$ cat src/rtl/spart_tx_word.sv
// spart_tx_word: sends a 32-bit word on txd as NUM_BYTES back-to-back 8N1 frames, LSB byte first.
// Define SPART_TX_PARITY_EN to insert an even-parity bit after the data bits (11-bit frames).
module spart_tx_word #(
    parameter int CLK_DIV   = 2604,
    parameter int NUM_BYTES = 4
) (
    input  logic        clk,
    input  logic        rst,
    input  logic [31:0] tx_word,
    input  logic        tx_valid,
    output logic        tx_ready,
    output logic        txd,
    output logic        busy,
    output logic        byte_sent
);

    localparam int               CNT_W     = $clog2(CLK_DIV);
    localparam logic [CNT_W-1:0] CNT_LAST  = CNT_W'(CLK_DIV - 1);
    localparam logic [1:0]       BYTE_LAST = 2'(NUM_BYTES - 1);

`ifdef SPART_TX_PARITY_EN
    typedef enum logic [2:0] {IDLE, START, DATA, PARITY, STOP} state_t;
`else
    typedef enum logic [2:0] {IDLE, START, DATA, STOP} state_t;
`endif

    state_t           state, state_nx;
    logic [CNT_W-1:0] cnt, cnt_nx;
    logic [2:0]       bit_idx, bit_idx_nx;
    logic [1:0]       byte_idx, byte_idx_nx;
    logic [31:0]      shreg;
    logic [7:0]       cur_byte;
    logic             load, shift8, bit_done;
    logic             txd_nx, byte_sent_nx;

    assign tx_ready = (state == IDLE);
    assign busy     = ~tx_ready;
    assign cur_byte = shreg[7:0];
    assign bit_done = (cnt == CNT_LAST);

    always_ff @(posedge clk or posedge rst) begin
        if (rst) begin
            state     <= IDLE;
            cnt       <= '0;
            bit_idx   <= '0;
            byte_idx  <= '0;
            txd       <= 1'b1;
            byte_sent <= 1'b0;
        end else begin
            state     <= state_nx;
            cnt       <= cnt_nx;
            bit_idx   <= bit_idx_nx;
            byte_idx  <= byte_idx_nx;
            txd       <= txd_nx;
            byte_sent <= byte_sent_nx;
        end
    end

    // Payload register carries no reset; it is only meaningful after a handshake loads it.
    always_ff @(posedge clk) begin
        if (load) begin
            shreg <= tx_word;
        end else if (shift8) begin
            shreg <= {8'h00, shreg[31:8]};
        end
    end

    // txd is registered from the current state, so the line lags the FSM by one cycle.
    always_comb begin
        state_nx     = state;
        cnt_nx       = bit_done ? '0 : cnt + CNT_W'(1);
        bit_idx_nx   = bit_idx;
        byte_idx_nx  = byte_idx;
        txd_nx       = 1'b1;
        byte_sent_nx = 1'b0;
        load         = 1'b0;
        shift8       = 1'b0;
        case (state)
            IDLE: begin
                cnt_nx = '0;
                if (tx_valid) begin
                    load        = 1'b1;
                    byte_idx_nx = '0;
                    bit_idx_nx  = '0;
                    state_nx    = START;
                end
            end
            START: begin
                txd_nx = 1'b0;
                if (bit_done) begin
                    bit_idx_nx = '0;
                    state_nx   = DATA;
                end
            end
            DATA: begin
                txd_nx = cur_byte[bit_idx];
                if (bit_done) begin
                    if (bit_idx == 3'd7) begin
`ifdef SPART_TX_PARITY_EN
                        state_nx = PARITY;
`else
                        state_nx = STOP;
`endif
                    end else begin
                        bit_idx_nx = bit_idx + 3'd1;
                    end
                end
            end
`ifdef SPART_TX_PARITY_EN
            PARITY: begin
                txd_nx = ^cur_byte;
                if (bit_done) begin
                    state_nx = STOP;
                end
            end
`endif
            STOP: begin
                if (bit_done) begin
                    byte_sent_nx = 1'b1;
                    if (byte_idx != BYTE_LAST) begin
                        byte_idx_nx = byte_idx + 2'd1;
                        shift8      = 1'b1;
                        state_nx    = START;
                    end else begin
                        state_nx = IDLE;
                    end
                end
            end
            default: state_nx = IDLE;
        endcase
    end

endmodule

$ cat config.mk
export PLATFORM = ihp-sg13g2
export DESIGN_NAME = spart_tx_word
export DESIGN_NICKNAME = d
export VERILOG_FILES = /design/src/rtl/spart_tx_word.sv
export SDC_FILE = /design/constraint.sdc
export NUM_CORES = 1
export LEC_CHECK = 0
export ABC_CLOCK_PERIOD_IN_PS = 2900
export BUFFER_PORTS_ARGS = -buffer_cell sg13g2_buf_2
export CAP_MARGIN = 10
export CELL_PAD_IN_SITES_DETAIL_PLACEMENT = 0
export CELL_PAD_IN_SITES_GLOBAL_PLACEMENT = 2
export CORE_ASPECT_RATIO = 1.1
export CORE_MARGIN = 20
export CORE_UTILIZATION = 44
export DETAILED_ROUTE_END_ITERATION = 8
export GPL_ROUTABILITY_DRIVEN = 1
export PLACE_DENSITY_LB_ADDON = 0.1
export SLEW_MARGIN = 20
export SYNTH_ARGS = -nofsm -noshare
export SYNTH_HDL_FRONTEND = slang
export SYNTH_SLANG_ARGS = --single-unit
$ cat constraint.sdc
create_clock -name clk -period 2.9 [get_ports clk]
set_clock_uncertainty 0.1 [all_clocks]
set_input_delay 0.145 -clock clk [delete_from_list [all_inputs] [get_ports clk]]
set_output_delay 0.145 -clock clk [all_outputs]
set_load 0.005 [all_outputs]
$ cat ihp-sg13g2_excerpts/config.mk
# Some lines of ihp-sg13g2/config.mk
# A value set with ?= is a default, which the design's own settings replace.
export DONT_USE_CELLS += \
sg13g2_lgcp_1 \
sg13g2_sighold \
sg13g2_slgcp_1 \
sg13g2_dfrbp_2
export CORE_MARGIN ?= 17.5
export PLACE_DENSITY ?= 0.65
export MIN_ROUTING_LAYER    ?= Metal2
export MAX_ROUTING_LAYER    ?= Metal5
$ cat ihp-sg13g2_excerpts/tech.lef
# Some lines of ihp-sg13g2/lef/sg13g2_tech.lef
LAYER Metal1
  TYPE ROUTING ;
  DIRECTION HORIZONTAL ;
  PITCH 0.42 ;
  WIDTH 0.16 ;
END Metal1
LAYER Metal2
  TYPE ROUTING ;
  DIRECTION VERTICAL ;
  PITCH 0.48 ;
  WIDTH 0.20 ;
END Metal2
LAYER Metal3
  TYPE ROUTING ;
  DIRECTION HORIZONTAL ;
  PITCH 0.42 ;
  WIDTH 0.20 ;
END Metal3
LAYER Metal4
  TYPE ROUTING ;
  DIRECTION VERTICAL ;
  PITCH 0.48 ;
  WIDTH 0.20 ;
END Metal4
LAYER Metal5
  TYPE ROUTING ;
  DIRECTION HORIZONTAL ;
  PITCH 0.42 ;
  WIDTH 0.20 ;
END Metal5
# Some lines of ihp-sg13g2/lef/sg13g2_stdcell.lef
SITE CoreSite
  CLASS CORE ;
  SIZE 0.48 BY 3.78 ;
END CoreSite
$ cat ihp-sg13g2_excerpts/setRC.tcl
# Some lines of ihp-sg13g2/setRC.tcl
# kohm/um and pF/um, for estimates until the routed wires are extracted.
set_layer_rc -layer Metal2 -resistance 2.53519E-03 -capacitance 1.69121E-04
set_layer_rc -layer Metal3 -resistance 1.54329E-03 -capacitance 1.82832E-04
set_layer_rc -layer Metal4 -resistance 6.31424E-04 -capacitance 1.66454E-04
set_layer_rc -layer Metal5 -resistance 6.84051E-04 -capacitance 8.57431E-05
set_wire_rc -signal -resistance 2.07259E-03 -capacitance 1.73072E-04
set_wire_rc -clock -resistance 2.48603E-03 -capacitance 1.44812E-04
$ cat ihp-sg13g2_excerpts/cells.lib
/* Excerpt of the cell library that the flow read, with its values unchanged. Cells: for some kinds
   of gate, the type with the most total area after synthesis of run 1. Some cells of the worst
   setup path after layout of run 1 are included. Delay tables are given for some arcs of that path,
   cut to the rows and columns near its slews and loads. Further tables are examples, with their
   first few index points only. Everything else is left out. */
/* ihp-sg13g2/lib/sg13g2_stdcell_typ_1p20V_25C.lib */
library (sg13g2_stdcell_typ_1p20V_25C) {
  delay_model : table_lookup;
  capacitive_load_unit (1,pf);
  leakage_power_unit : "1pW";
  time_unit : "1ns";
  voltage_unit : "1V";
  nom_temperature : 25;
  nom_voltage : 1.2;
  operating_conditions (sg13g2_stdcell_typ_1p20V_25C) {
    process : 1;
    temperature : 25;
    voltage : 1.2;
  }
  power_lut_template (POWER_7x7ds1) {
    variable_1 : input_transition_time;
    variable_2 : total_output_net_capacitance;
  }
  lu_table_template (TIMING_DELAY_7x7ds1) {
    variable_1 : input_net_transition;
    variable_2 : total_output_net_capacitance;
  }
  power_lut_template (passive_POWER_7x1ds1) {
    variable_1 : input_transition_time;
  }
  cell (sg13g2_buf_1) {
    area : 7.2576;
    pin (X) {
      direction : "output";
      function : "A";
      max_capacitance : 0.3;
      timing () {
        related_pin : "A";
        timing_sense : positive_unate;
        timing_type : combinational;
        cell_rise (TIMING_DELAY_7x7ds1) {
          index_1 ("0.174, 0.3294");
          index_2 ("0.0234, 0.039, 0.0648");
          values ( \
            "0.170779, 0.214343, 0.286279", \
            "0.202704, 0.246186, 0.317797" \
          );
        }
      }
    }
    pin (A) {
      direction : "input";
      capacitance : 0.00226339;
    }
  }
  cell (sg13g2_buf_16) {
    area : 45.36;
    cell_leakage_power : 1385.39;
    pin (X) {
      direction : "output";
      function : "A";
      max_capacitance : 4.8;
    }
    pin (A) {
      direction : "input";
      capacitance : 0.0170499;
    }
  }
  cell (sg13g2_dfrbpq_1) {
    area : 48.9888;
    cell_leakage_power : 510.516;
    pin (Q) {
      direction : "output";
      function : "IQ";
      max_capacitance : 0.3;
      timing () {
        related_pin : "CLK";
        timing_sense : non_unate;
        timing_type : rising_edge;
        cell_fall (TIMING_DELAY_7x7ds1) {
          index_1 ("0.0186, 0.0966");
          index_2 ("0.001, 0.0234");
          values ( \
            "0.154285, 0.209118", \
            "0.191894, 0.246853" \
          );
        }
      }
    }
    pin (CLK) {
      direction : "input";
      capacitance : 0.00276968;
      internal_power () {
        rise_power (passive_POWER_7x1ds1) {
          index_1 ("0.0186, 0.0966, 0.174");
          values ( \
            "0.0110468, 0.0106605, 0.0106869" \
          );
        }
      }
    }
    pin (D) {
      direction : "input";
      capacitance : 0.00141962;
    }
    pin (RESET_B) {
      direction : "input";
      capacitance : 0.00508666;
    }
    ff (IQ,IQN) {
      clear : "RESET_B'";
      clocked_on : "CLK";
      next_state : "D";
    }
  }
  cell (sg13g2_mux2_1) {
    area : 18.144;
    cell_leakage_power : 246.339;
    pin (X) {
      direction : "output";
      function : "(!S*A0)+(S*A1)";
      max_capacitance : 0.3;
      internal_power () {
        related_pin : "S";
        rise_power (POWER_7x7ds1) {
          index_1 ("0.0186, 0.0966");
          index_2 ("0.001, 0.0234, 0.039");
          values ( \
            "0.00907677, 0.00945737, 0.00948487", \
            "0.00898543, 0.00934673, 0.00940513" \
          );
        }
      }
    }
    pin (A0) {
      direction : "input";
      capacitance : 0.00278055;
    }
    pin (A1) {
      direction : "input";
      capacitance : 0.00288461;
    }
    pin (S) {
      direction : "input";
      capacitance : 0.00505031;
    }
  }
  cell (sg13g2_nand2_1) {
    area : 7.2576;
    cell_leakage_power : 81.2456;
    pin (Y) {
      direction : "output";
      function : "!(A*B)";
      max_capacitance : 0.3;
    }
    pin (A) {
      direction : "input";
      capacitance : 0.00288593;
    }
    pin (B) {
      direction : "input";
      capacitance : 0.00297812;
    }
  }
  cell (sg13g2_nand2_2) {
    area : 10.8864;
    pin (Y) {
      direction : "output";
      function : "!(A*B)";
      max_capacitance : 0.6;
      timing () {
        related_pin : "A";
        timing_sense : negative_unate;
        timing_type : combinational;
        cell_fall (TIMING_DELAY_7x7ds1) {
          index_1 ("0.0966, 0.174");
          index_2 ("0.001, 0.0468");
          values ( \
            "0.0486642, 0.169885", \
            "0.0604594, 0.205843" \
          );
        }
      }
    }
    pin (A) {
      direction : "input";
      capacitance : 0.00559162;
    }
    pin (B) {
      direction : "input";
      capacitance : 0.00571313;
    }
  }
  cell (sg13g2_nor4_2) {
    area : 21.7728;
    pin (Y) {
      direction : "output";
      function : "!(A+B+C+D)";
      max_capacitance : 0.6;
      timing () {
        related_pin : "A";
        timing_sense : negative_unate;
        timing_type : combinational;
        cell_rise (TIMING_DELAY_7x7ds1) {
          index_1 ("0.0186, 0.0966, 0.174");
          index_2 ("0.001, 0.0468");
          values ( \
            "0.111204, 0.386114", \
            "0.13666, 0.41212", \
            "0.153314, 0.431654" \
          );
        }
      }
    }
    pin (A) {
      direction : "input";
      capacitance : 0.00575888;
    }
    pin (B) {
      direction : "input";
      capacitance : 0.00571716;
    }
    pin (C) {
      direction : "input";
      capacitance : 0.00567206;
    }
    pin (D) {
      direction : "input";
      capacitance : 0.00553397;
    }
  }
  cell (sg13g2_o21ai_1) {
    area : 9.072;
    cell_leakage_power : 126.64;
    pin (Y) {
      direction : "output";
      function : "!((A1+A2)*B1)";
      max_capacitance : 0.3;
      timing () {
        related_pin : "A1";
        timing_sense : negative_unate;
        timing_type : combinational;
        cell_rise (TIMING_DELAY_7x7ds1) {
          index_1 ("0.0186, 0.0966, 0.174");
          index_2 ("0.001, 0.0234");
          values ( \
            "0.0668415, 0.223627", \
            "0.0953483, 0.256032", \
            "0.113884, 0.283765" \
          );
        }
      }
    }
    pin (A1) {
      direction : "input";
      capacitance : 0.00337155;
    }
    pin (A2) {
      direction : "input";
      capacitance : 0.0033406;
    }
    pin (B1) {
      direction : "input";
      capacitance : 0.00320963;
    }
  }
}
Word level (Yosys, flattened, before mapping)
Index checks and enable logic that the tools add are counted.
W data, S select, Z words.
- add/sub/neg operators: 3
- $mul: 0
- divide/modulo/power cells: 0
- $lt $le $gt $ge: 1
- equality and inequality tests: 13
- shifts and indexed selects: 0
- multiplexer cells: 30
- bitwise operators: 1
- reductions and logical operators: 7
- operators by type and width (operator ; count):
    $mux W32 ; 2
    $mux W3 ; 9
    $mux W12 ; 2
    $ne A2 B2 Y1 const B ; 8
    $add A12 B1 Y12 const B ; 1
    $eq A12 B12 Y1 const B ; 1
    $pmux W3 S4 ; 1
    $reduce_and A5 Y1 ; 2
    $mux W1 ; 9
    $pmux W3 S3 ; 1
    $eq A3 B2 Y1 const B ; 2
    $mux W2 ; 3
    $lt A3 B4 Y1 const B ; 1
    $pmux W2 S2 ; 1
    $reduce_and A4 Y1 ; 1
    $reduce_bool A2 Y1 ; 2
    $add A3 B1 Y3 const B ; 1
    $bmux W1 S3 ; 1
    $eq A3 B1 Y1 const B ; 1
    $eq A3 B3 Y1 const B ; 1
    $logic_not A3 Y1 ; 1
    $reduce_bool A3 Y1 ; 1
    $add A2 B1 Y2 const B ; 1
    $pmux W1 S2 ; 1
    $not A1 Y1 ; 1
- bits in registers: 54
- latch bits: 0
- RAM bits: 0
- memory bits (read-only): 0
- output and inout bits: 4
- word-level logic and storage cells: 62
- memories: 0

Depth between registers and ports, before layout
Gate-level depths: netlist of run 1.
- word-level depth: 6
- mapped depth: 8

Worst setup path before layout of run 1
Ideal clock, no wire load.
- path kind: register to register
- start point: register cnt[6]
- end point: register shreg[16]
- setup time: 0.122 ns
- arrival time: 1.040 ns
- path slack: 1.638 ns
- cell stages (with the launch flop): 8
- path buffers: 2
- cells stage by stage: dfrbpq_1 > nand2b_2 > nor4_2 > nand2_2 > o21ai_1 > buf_8 > buf_16 > mux2_1
- word-level cells in the longest chain between the ends: 4
- RTL lines (what ; line ; source):
    start, declared ; 28 ; logic [CNT_W-1:0] cnt, cnt_nx;
    start signal, assigned ; 51 ; cnt <= cnt_nx;
    $eq A12 B12 Y1 ; 39 ; assign bit_done = (cnt == CNT_LAST);
    $mux W1 ; 118 ; if (bit_done) begin
    $mux W1 ; 78 ; case (state)
    $reduce_bool A2 Y1 (no line) ; n/a ;
    end signal, assigned ; 62 ; shreg <= tx_word;
    end signal, assigned ; 64 ; shreg <= {8'h00, shreg[31:8]};
    end, declared ; 31 ; logic [31:0] shreg;
Every way passes these cells.
A chain may end at the register's enable or synchronous reset.

Worst setup path in the final report of run 1
- start point: register cnt[6]
- end point: register shreg[11]
The elaborated chain is that of the path after synthesis.

Use of the excerpt's cells after synthesis of run 1
- cells by type (library cell ; count ; area (um^2)):
    dfrbpq_1 ; 53 ; 2596.4
    mux2_1 ; 31 ; 562.5
    o21ai_1 ; 23 ; 208.7
    nand2_1 ; 25 ; 181.4
    buf_16 ; 3 ; 136.1
    nand2_2 ; 3 ; 32.7
    nor4_2 ; 1 ; 21.8
    buf_1 ; 2 ; 14.5
    types not in the excerpt (24) ; 103 ; 1210.2
    all cells ; 244 ; 4964.2

Cell delays on the worst setup path of the routed design of run 1
Extracted parasitics: loads include the wires, and delays are computed at the effective capacitance, not at the whole load.
- path kind: register to register
- clock arrival at the launching flip-flop: 0.2304 ns
- arc by arc (library cell ; pins ; transitions ; input wire delay (ns) ; slew at the input (ns) ; fanout ; load (pF) ; cell delay (ns)):
    dfrbpq_1 ; CLK->Q ; rise->fall ; 0.0000 ; 0.0474 ; 4 ; 0.0163 ; 0.2056
    nand2b_2 ; A_N->Y ; fall->fall ; 0.0001 ; 0.0580 ; 2 ; 0.0108 ; 0.1257
    nor4_2 ; A->Y ; fall->rise ; 0.0001 ; 0.0568 ; 2 ; 0.0120 ; 0.1898
    nand2_2 ; A->Y ; rise->fall ; 0.0002 ; 0.1579 ; 4 ; 0.0152 ; 0.1015
    o21ai_1 ; A1->Y ; fall->rise ; 0.0001 ; 0.0765 ; 4 ; 0.0215 ; 0.2341
    buf_1 ; A->X ; rise->rise ; 0.0003 ; 0.2408 ; 7 ; 0.0468 ; 0.2494
    buf_1 ; A->X ; rise->rise ; 0.0003 ; 0.1960 ; 7 ; 0.0408 ; 0.2234
    mux2_1 ; S->X ; rise->fall ; 0.0004 ; 0.1716 ; 1 ; 0.0034 ; 0.1995
- arrival time: 1.7609 ns
- data required time: 2.9214 ns
- path slack: 1.1605 ns

==> flow_summary.yaml, run 1 <==
critical_path:
  cp-start-kind: "register"
  required_ns: 2.92
  crit_path_end_kind: "register"
  arrival_ns: 1.76
  crit_type: "register to register"
  crit_path_max_fanout: 7
routing:
  drt-vias-per-instance: 5.340
  drt_wl_total_mm: 7.251
  drcViolationCount: 0
  firstDrtPassIters: 4
  drt_iter0_markers: 60
  num_vias: 1789
  ant_nets: 0
  wl_per_cell_um: 21.64
timing:
  setup_violations: 0
  max-slew-margin-rel: 0.9040
  rsz0062_at_grt: "false"
  drv_fanout: 0
  tightestPinTransition_ns: 0.2408
  fin_crit_ns: 1.739
  drv_slew: 0
  period_share: 0.5998
  fmax_mhz: 574.9
  hold_violations: 0
  finalSetupTns_ns: 0
layout:
  diodes: 0
  instances_no_fill: 335
  fin_nets: 369
  area_delta_synth_final_pct: 13.08
  multi_input_area_mm2: 0.001978
  drive_above_1_share: 0.1940
  seqCellArea_mm2: 0.002596
  final_cell_area_mm2: 0.005614
  n_fill_cell: 606
logic_synthesis:
  netlist-cell-type-count: 32
  synth_commonest_cells: "dfrbpq_1, mux2_1, nand2_1"
  yosysTopAreaCell: "dfrbpq_1"
  synth.avg_cell_area_um2: 20.35
  yosysSeqAreaShare: 0.5230
  synth_area_mm2: 0.004964
  syn_inst: 244
  yosys_warnings: 1
  ys.flop_type: "dfrbpq_1"
  synthTopCellsByArea: "dfrbpq_1, mux2_1, o21ai_1"
  synth_top_area_share: 0.5230
  yosysMostFrequentCell: "dfrbpq_1"
  synth_seq_cells: 53
global_routing:
  grtUsagemetal3: 0.07715
  grt_pass1_wl_mm: 11.80
  overflow: 0
  use_metal2: 0.1262
  grt_use_metal4: 0
  grt_busiest_layer: "Metal2"
  grt_start_max_net_pins: 9
  track_usage: 0.04955
  antenna_found_initial: 0
  grt_pass1_vias: 1893
cts:
  htreeDepth: 3
  cts.sinks: 53
  cts_resized: 0
  numCtsBuffers: 9
  clkLatencyLatePin_ns: 0.23
  clockRootBuffer: "buf_4"
  path_clk_slew_ns: 0.05
  cts_buffer_depth: 2
  cts_tree: "done"
power:
  ir_drop_uv: 1169
  p_leak_uw: 0.3430
  pwr_density_cell_mw_per_mm2: 223.4
die:
  die_height_um: 151.4
  pin_count: 39
  start_util: 0.4653
  num_rows: 28
  dieArea_mm2: 0.02139
  die_w_um: 141.3
  core-area_mm2: 0.01067
  num_tap_cells: 0
placed_design:
  placed_cells: 315
  gp_congestion: 0.5001
  numPortBuffers: 38
  place_hpwl_mm: 5.668
  place_area_mm2: 0.005336
worst_hold_path:
  min_path_type: "input port to register"
outcome:
  status: "finished clean"
run:
  drv_cap: 0
state kept, by name, summed over array words and instances, names as in the netlist:
| name | flops |
|---|---|
| bit_idx | 3 |
| byte_idx | 2 |
| byte_sent | 1 |
| cnt | 12 |
| shreg | 32 |
| state | 2 |
| txd | 1 |
kinds of logic (layout without fill, tap and decap cells):
family	count (synthesis)	in the layout	synth area share
xor gates and xnor gates	12	12	0.03509
and+or+nand+nor	78	78	0.1385
muxes	43	43	0.1689
DFF	53	53	0.5230
AOI/OAI and AO/OA	30	30	0.05591
other	1	32	0.001462
buffers and inverters	27	87	0.07712
what timing repair did:
item	CTS	global route
hold buffers	8	0
setup buffers	0	0
hold endpoints to repair	8	0
cells in the final DEF (no fill, tap or decap), drive strengths merged:
master / Yosys / final
buf: 13 / 62
nand2: 28 / 28
nor2b: 3 / 3
tiehi: 1 / 32
inv: 14 / 17
or2: 2 / 2
a21oi: 5 / 5
dlygate4sd3: 0 / 8
mux4: 2 / 2
nand2b: 7 / 7
a21o: 1 / 1
dfrbpq: 53 / 53
nand4: 5 / 5
and2: 6 / 6
nand3: 6 / 6
nor3: 1 / 1
a22oi: 1 / 1
mux2: 41 / 41
nor4: 2 / 2
and3: 2 / 2
nor2: 16 / 16
xnor2: 7 / 7
o21ai: 23 / 23
xor2: 5 / 5
area by class of cell:
cell class                 instances  share of cell area
clock buffer                       9             0.02327
sequential                        53              0.4625
inverter                          14             0.01357
timing repair buffer              61              0.1041
tie                               32             0.04137
multi-input combinational        163              0.3523
clock inverter                     3            0.002909
layer usage:
layer   part of all wire  up-vias  wire, um
Metal5                 0        -         0
Metal4            0.0095        0        69
Metal3              0.43       15      3139
Metal2              0.56      763      4042
Metal1                 -     1011         -
worst max-delay path: stages (launching register included):
cell      delay, ns
dfrbpq_1       0.21
nand2b_2       0.13
nor4_2         0.19
nand2_2        0.10
o21ai_1        0.23
buf_1          0.25
buf_1          0.22
mux2_1         0.20
worst paths after layout:
path,cells after the start,end,slack (ns),start
min in group asynchronous,2,bit_idx[2],0.18,rst
hold reg to reg,2,byte_idx[1],0.20,byte_idx[1]
setup / recovery,7,shreg[11],1.16,cnt[6]
setup reg to reg,7,shreg[11],1.16,cnt[6]
hold / removal,3,state[0],0.08,tx_valid
max in group asynchronous,3,cnt[4],2.22,rst
power breakdown:
part	internal [uW]	total (uW)	switching, uW
Clock	118	272	154
Sequential	951	951	0
Combinational	17.6	31.1	13.5
Total	1090	1250	168
per-stage QoR:
| stage | util | worst slack, ns | hold slack, ns | power [uW] |
|---|---|---|---|---|
| finish | 0.5262 | 1.161 | 0.07915 | 1254 |
| global route | 0.5262 | 0.9774 | 0.07127 | 1292 |
| CTS | 0.5262 | 1.126 | 0.06467 | 1265 |
| detailed placement | 0.5002 | 1.150 | 0.1873 | 988.5 |
| global placement | 0.5002 | 1.188 | 0.1789 | 988.3 |
| floorplan | - | 1.638 | 0.1405 | 970.9 |
Note: power is estimated with default switching activity, not from simulation.
==> run 2, diff against run 1 <==
ABC_CLOCK_PERIOD_IN_PS = 1400   (was 2900)
CORE_UTILIZATION = 37   (was 44)
clock period = 1.4 ns   (was 2.9 ns; I/O delays follow)
==> run 2 against run 1 <==
  * Fmax increased by 34%
  * Count of clock-buffer cells in the layout unchanged
  * Routed wire length increased by 7.5%
  * Global-route usage decreased by 0.26 points
  * Combinational power increased by 130%
  * Setup slack got worse by 1.1 ns
  * Critical path type unchanged
  * Largest cell class unchanged
==> flow_summary.yaml, run 2 (synthesized netlist as in run 1, its figures left out) <==
timing:
  tightestPinTransition_ns: 0.2290
  timing.hold.ws_ns: 0.01049
  rsz0062_at_grt: "true"
  drv_slew: 0
  hold_violations: 0
  setup_violations: 0
  fmax_mhz: 767.6
  fin_crit_ns: 1.303
  max-slew-margin-rel: 0.9087
  period_share: 0.9305
  drv_fanout: 0
  finalSetupTns_ns: 0
layout:
  largest_register: "shreg"
  instances_no_fill: 356
  drive_above_1_share: 0.2079
  diodes: 0
  fin_nets: 390
  final_cell_mix: "dfrbpq_1, buf_2, tiehi"
  layout_commonest_cell: "dfrbpq_1"
  largest_reg_flops: 32
  area_delta_synth_final_pct: 18.38
  reg.largest.list: "shreg: 32 flops, cnt: 12 flops, bit_idx: 3 flops"
  final_cell_area_mm2: 0.005877
placed_design:
  numPortBuffers: 38
  placed_cells: 332
  place_hpwl_mm: 5.965
  gp_congestion: 0.5040
  place_area_mm2: 0.005523
die:
  core-area_mm2: 0.01288
  die_height_um: 161.5
  start_util: 0.3854
  num_rows: 31
  dieArea_mm2: 0.02429
  pin_count: 39
  num_tap_cells: 0
  die_w_um: 150.4
global_routing:
  grt_pass1_wl_mm: 12.67
  antenna_found_initial: 0
  overflow: 0
  grt_start_max_net_pins: 9
  track_usage: 0.04693
  grt_pass1_vias: 2089
worst_hold_path:
  min_path_type: "input port to register"
power:
  ir_drop_uv: 2569
  p_leak_uw: 0.4660
  pwr_density_cell_mw_per_mm2: 444.4
cts:
  cts_tree: "done"
  numCtsBuffers: 9
  clockRootBuffer: "buf_4"
  cts_setup_buffers: 0
  cts.sinks: 53
  path_clk_slew_ns: 0.05
  cts_buffer_depth: 2
  clkLatencyLatePin_ns: 0.23
  htreeDepth: 3
routing:
  wl_per_cell_um: 21.89
  num_vias: 1864
  drcViolationCount: 0
  ant_nets: 0
  drt-vias-per-instance: 5.236
  drt_iter0_markers: 56
  firstDrtPassIters: 4
  drt_wl_total_mm: 7.792
critical_path:
  crit_path_end_kind: "register"
  crit_type: "register to register"
  cp-start-kind: "register"
  required_ns: 1.42
  arrival_ns: 1.33
  crit_path_max_fanout: 8
outcome:
  status: "finished clean"
run:
  drv_cap: 0
## run 2: worst max-delay path, cell delays in order, from the launching register on
cell and delay, ns:
dfrbpq_1 0.19, nand2b_2 0.12, nor4_2 0.17, nand2_2 0.07, o21ai_1 0.13, buf_8 0.13, buf_4 0.12, mux2_1 0.16
## run 2: cell type report
class | instances | area, um^2
tie | 32 | 232.2
multi-input combinational | 163 | 1989
inverter | 14 | 76.20
sequential | 53 | 2596
clock inverter | 3 | 16.33
timing repair buffer | 82 | 836.4
clock buffer | 9 | 130.6
fill | 775 | 7004
## run 2: stage by stage
step	total power (uW)	setup WS, ns	utilization
after floorplan	2011	0.1385	-
after detailed placement	2048	0.08489	0.4288
after global placement	2048	0.08296	0.4288
final	2611	0.09730	0.4563
after CTS	2630	0.06612	0.4541
after global routing	2691	-0.002102	0.4563
## run 2: routing by layer
layer | track usage | routed length (um) | up-vias
Metal5 | 0 | 0 | -
Metal4 | 0 | 37 | 0
Metal3 | 0.07630 | 3510 | 6
Metal2 | 0.1152 | 4245 | 802
Metal1 | - | - | 1056
## run 2: power breakdown
group | internal [uW] | switching [uW]
combinational | 42.4 | 29.7
sequential | 1970 | 0
clock | 244 | 326
total | 2260 | 356
## run 2: worst paths after layout
path	startpoint	to	slack (ns)	depth (start not counted)
max reg2reg	cnt[4]	shreg[0]	0.1	7
min	tx_word[18]	shreg[18]	0.01	4
min in group asynchronous	rst	byte_idx[1]	0.13	2
min reg2reg	shreg[25]	shreg[25]	0.21	2
max	cnt[4]	shreg[0]	0.1	7
max in group asynchronous	rst	bit_idx[0]	0.78	3
## run 2: timing repair
| item | 4_1_cts | 5_1_grt |
|---|---|---|
| gates resized for setup | 0 | 1 |
| hold endpoints to repair | 11 | 1 |
| hold buffers | 11 | 1 |
| endpoints found under the setup margin | 0 | 4 |
==> run 3, diff against run 2 <==
ABC_CLOCK_PERIOD_IN_PS = 1100   (was 1400)
BUFFER_PORTS_ARGS = unset   (was -buffer_cell sg13g2_buf_2)
CORE_UTILIZATION = 39   (was 37)
DONT_BUFFER_PORTS = 1   (was unset)
REMOVE_ABC_BUFFERS = 1   (was unset)
clock period = 1.1 ns   (was 1.4 ns; I/O delays follow)
==> run 3 against run 2 <==
  * The run now ends with setup timing unresolved
  * Sequential share of layout area decreased by 3.7 points
  * Flip-flop and latch count unchanged
  * Hold slack improved by 0.091 ns
  * Clock power increased by 27%
  * Via count increased by 2.5%
  * Combinational power increased by 39%
  * Routed wire length increased by 0.19%
  * Count of clock-buffer cells in the layout unchanged
  * Sequential power increased by 27%
  * Register-to-register slack got worse by 0.29 ns
  * Utilization increased by 7.4 points
  * Cell area increased by 9.5%
  * Critical endpoint is now shreg[17]
==> flow_summary.yaml, run 3 (synthesized netlist as in run 1, its figures left out) <==
outcome:
  status: "finished, violations left"
  violations: "setup timing"
placed_design:
  numPortBuffers: 0
  place_hpwl_mm: 5.807
  gp_congestion: 0.5091
  placed_cells: 321
critical_path:
  rr_startpoint: "cnt[8]"
  cp_common_cell: "buf_8"
  cp-start-kind: "register"
  crit_path_top_delay_cell: "dfrbpq_2"
  crit_type: "register to register"
  critPathMaxStageDelay_ns: 0.20
  crit_path_end_kind: "register"
  crit_path_max_fanout: 8
  crit_chain: "or2_1 -> nor4_2 -> nand2_2 -> o21ai_1 -> buf_8 -> buf_8 -> mux2_1"
  arrival_ns: 1.31
  cp-startpoint: "cnt[8]"
  required_ns: 1.12
power:
  p_switching_uw: 447.0
  p_leak_uw: 0.3991
  switching_share: 0.1342
  ir_drop_uv: 7732
  power_frac_comb: 0.030
  pwr_density_cell_mw_per_mm2: 517.7
  pwr-share-clk: 0.217
  pwr-share-seq: 0.752
  p_int_uw: 2884
cts:
  htreeDepth: 3
  numCtsBuffers: 9
  cts_buffer_depth: 2
  clockRootBuffer: "buf_4"
  cts.sinks: 53
  clkLatencyLatePin_ns: 0.23
  path_clk_slew_ns: 0.05
  cts_tree: "done"
timing:
  rsz0062_at_grt: "true"
  tightestPinTransition_ns: 0.1912
  setup_violations: 39
  drv_slew: 0
  fmax_mhz: 774.0
  fin_crit_ns: 1.292
  max-slew-margin-rel: 0.9238
  timing.hold.ws_ns: 0.1015
  period_share: 1.175
  fin_ws_ns: -0.1920
  drv_fanout: 0
  hold_violations: 0
routing:
  ant_nets: 0
  firstDrtPassIters: 4
  wl_per_cell_um: 20.71
  drt_iter0_markers: 64
  drt_wl_total_mm: 7.807
  drt-vias-per-instance: 5.066
  drcViolationCount: 0
  num_vias: 1910
layout:
  final_cell_mix: "dfrbpq_1, buf_1, dlygate4sd3_1"
  area_delta_synth_final_pct: 29.64
  instances_no_fill: 377
  largest_reg_flops: 32
  drive_above_1_share: 0.1777
  largest_register: "shreg"
  reg.largest.list: "shreg: 32 flops, cnt: 12 flops, bit_idx: 3 flops"
  fin_nets: 411
  diodes: 0
  layout_commonest_cell: "dfrbpq_1"
  n_fill_cell: 686
worst_hold_path:
  min_path_type: "input port to register"
  hp-start: "tx_valid"
die:
  num_rows: 30
  num_tap_cells: 0
  die_w_um: 147.6
  pin_count: 39
  die_height_um: 158.3
  dieArea_mm2: 0.02336
  core-area_mm2: 0.01214
  start_util: 0.4090
global_routing:
  grt_start_max_net_pins: 9
  grt_pass1_vias: 2123
  track_usage: 0.04978
  grt_pass1_wl_mm: 12.77
  overflow: 0
  antenna_found_initial: 0
run:
  drv_cap: 0
[run 3: cell count changes in the layout (fill, tap and decap cells not counted), sizes merged]
cell | before | now
dlygate4sd3 | 12 | 34
buf | 79 | 78
[run 3: final timing paths]
| kind | end | cells past startpoint | slack, ns |
|---|---|---|---|
| max in group asynchronous | byte_idx[1] | 3 | 0.30 |
| worst max register to register | shreg[17] | 7 | -0.19 |
| worst min register to register | shreg[27] | 2 | 0.21 |
| worst max-delay path | shreg[17] | 7 | -0.19 |
| worst min-delay path | shreg[26] | 5 | 0.10 |
| min in group asynchronous | cnt[8] | 2 | 0.39 |
[run 3: cell type report]
type | instances | area, um^2 | share of cell area
clock inverter | 3 | 16.33 | 0.002537
timing repair buffer | 103 | 1359 | 0.2112
multi-input combinational | 163 | 2018 | 0.3135
clock buffer | 9 | 130.6 | 0.02030
tie | 32 | 232.2 | 0.03609
sequential | 53 | 2604 | 0.4046
inverter | 14 | 76.20 | 0.01184
[run 3: critical path, delay by kind of cell (launching register included)]
| family | cells | cell delay (ns) |
|---|---|---|
| flip-flops | 1 | 0.20 |
| AO/OA/AOI/OAI | 1 | 0.14 |
| buffers and inverters | 2 | 0.23 |
| multiplexers | 1 | 0.15 |
| AND/OR/NAND/NOR | 3 | 0.36 |
[run 3: metrics by stage]
step	TNS, ns	total power, uW	instance area, um^2	setup WS (ns)	util
2_1_floorplan	-36.76	2560	4883	-1.163	-
3_5_place_dp	-4.782	2565	5501	-0.1828	0.4532
5_1_grt	-9.456	3447	6436	-0.2754	0.5302
3_3_place_gp	-4.710	2565	5501	-0.1737	0.4532
4_1_cts	-4.754	3371	6298	-0.1715	0.5188
6_report	-5.777	3332	6436	-0.1920	0.5302
[run 3: power groups by stage]
stage | clock [uW] | sequential (uW) | combinational [uW]
global route | 837 | 2500 | 109
global placement | 0 | 2540 | 23.2
floorplan | 0 | 2540 | 17.9
CTS | 769 | 2500 | 97.8
detailed placement | 0 | 2540 | 23.4
finish | 725 | 2510 | 100
[run 3: what timing repair did]
item                                    4_1_cts  5_1_grt
endpoints found under the setup margin       43       48
hold buffers                                 33        1
setup buffers                                 8        6
hold endpoints to repair                     37        1
pin swaps                                     6       12
resized for setup                            16       15
[run 3: metal layers]
metal | part of all wire | wire (um) | GRT usage
Metal2 | 0.55 | 4262 | 0.1305
Metal3 | 0.44 | 3471 | 0.07600
Metal4 | 0.0094 | 73 | 0
Metal5 | 0 | 0 | 0
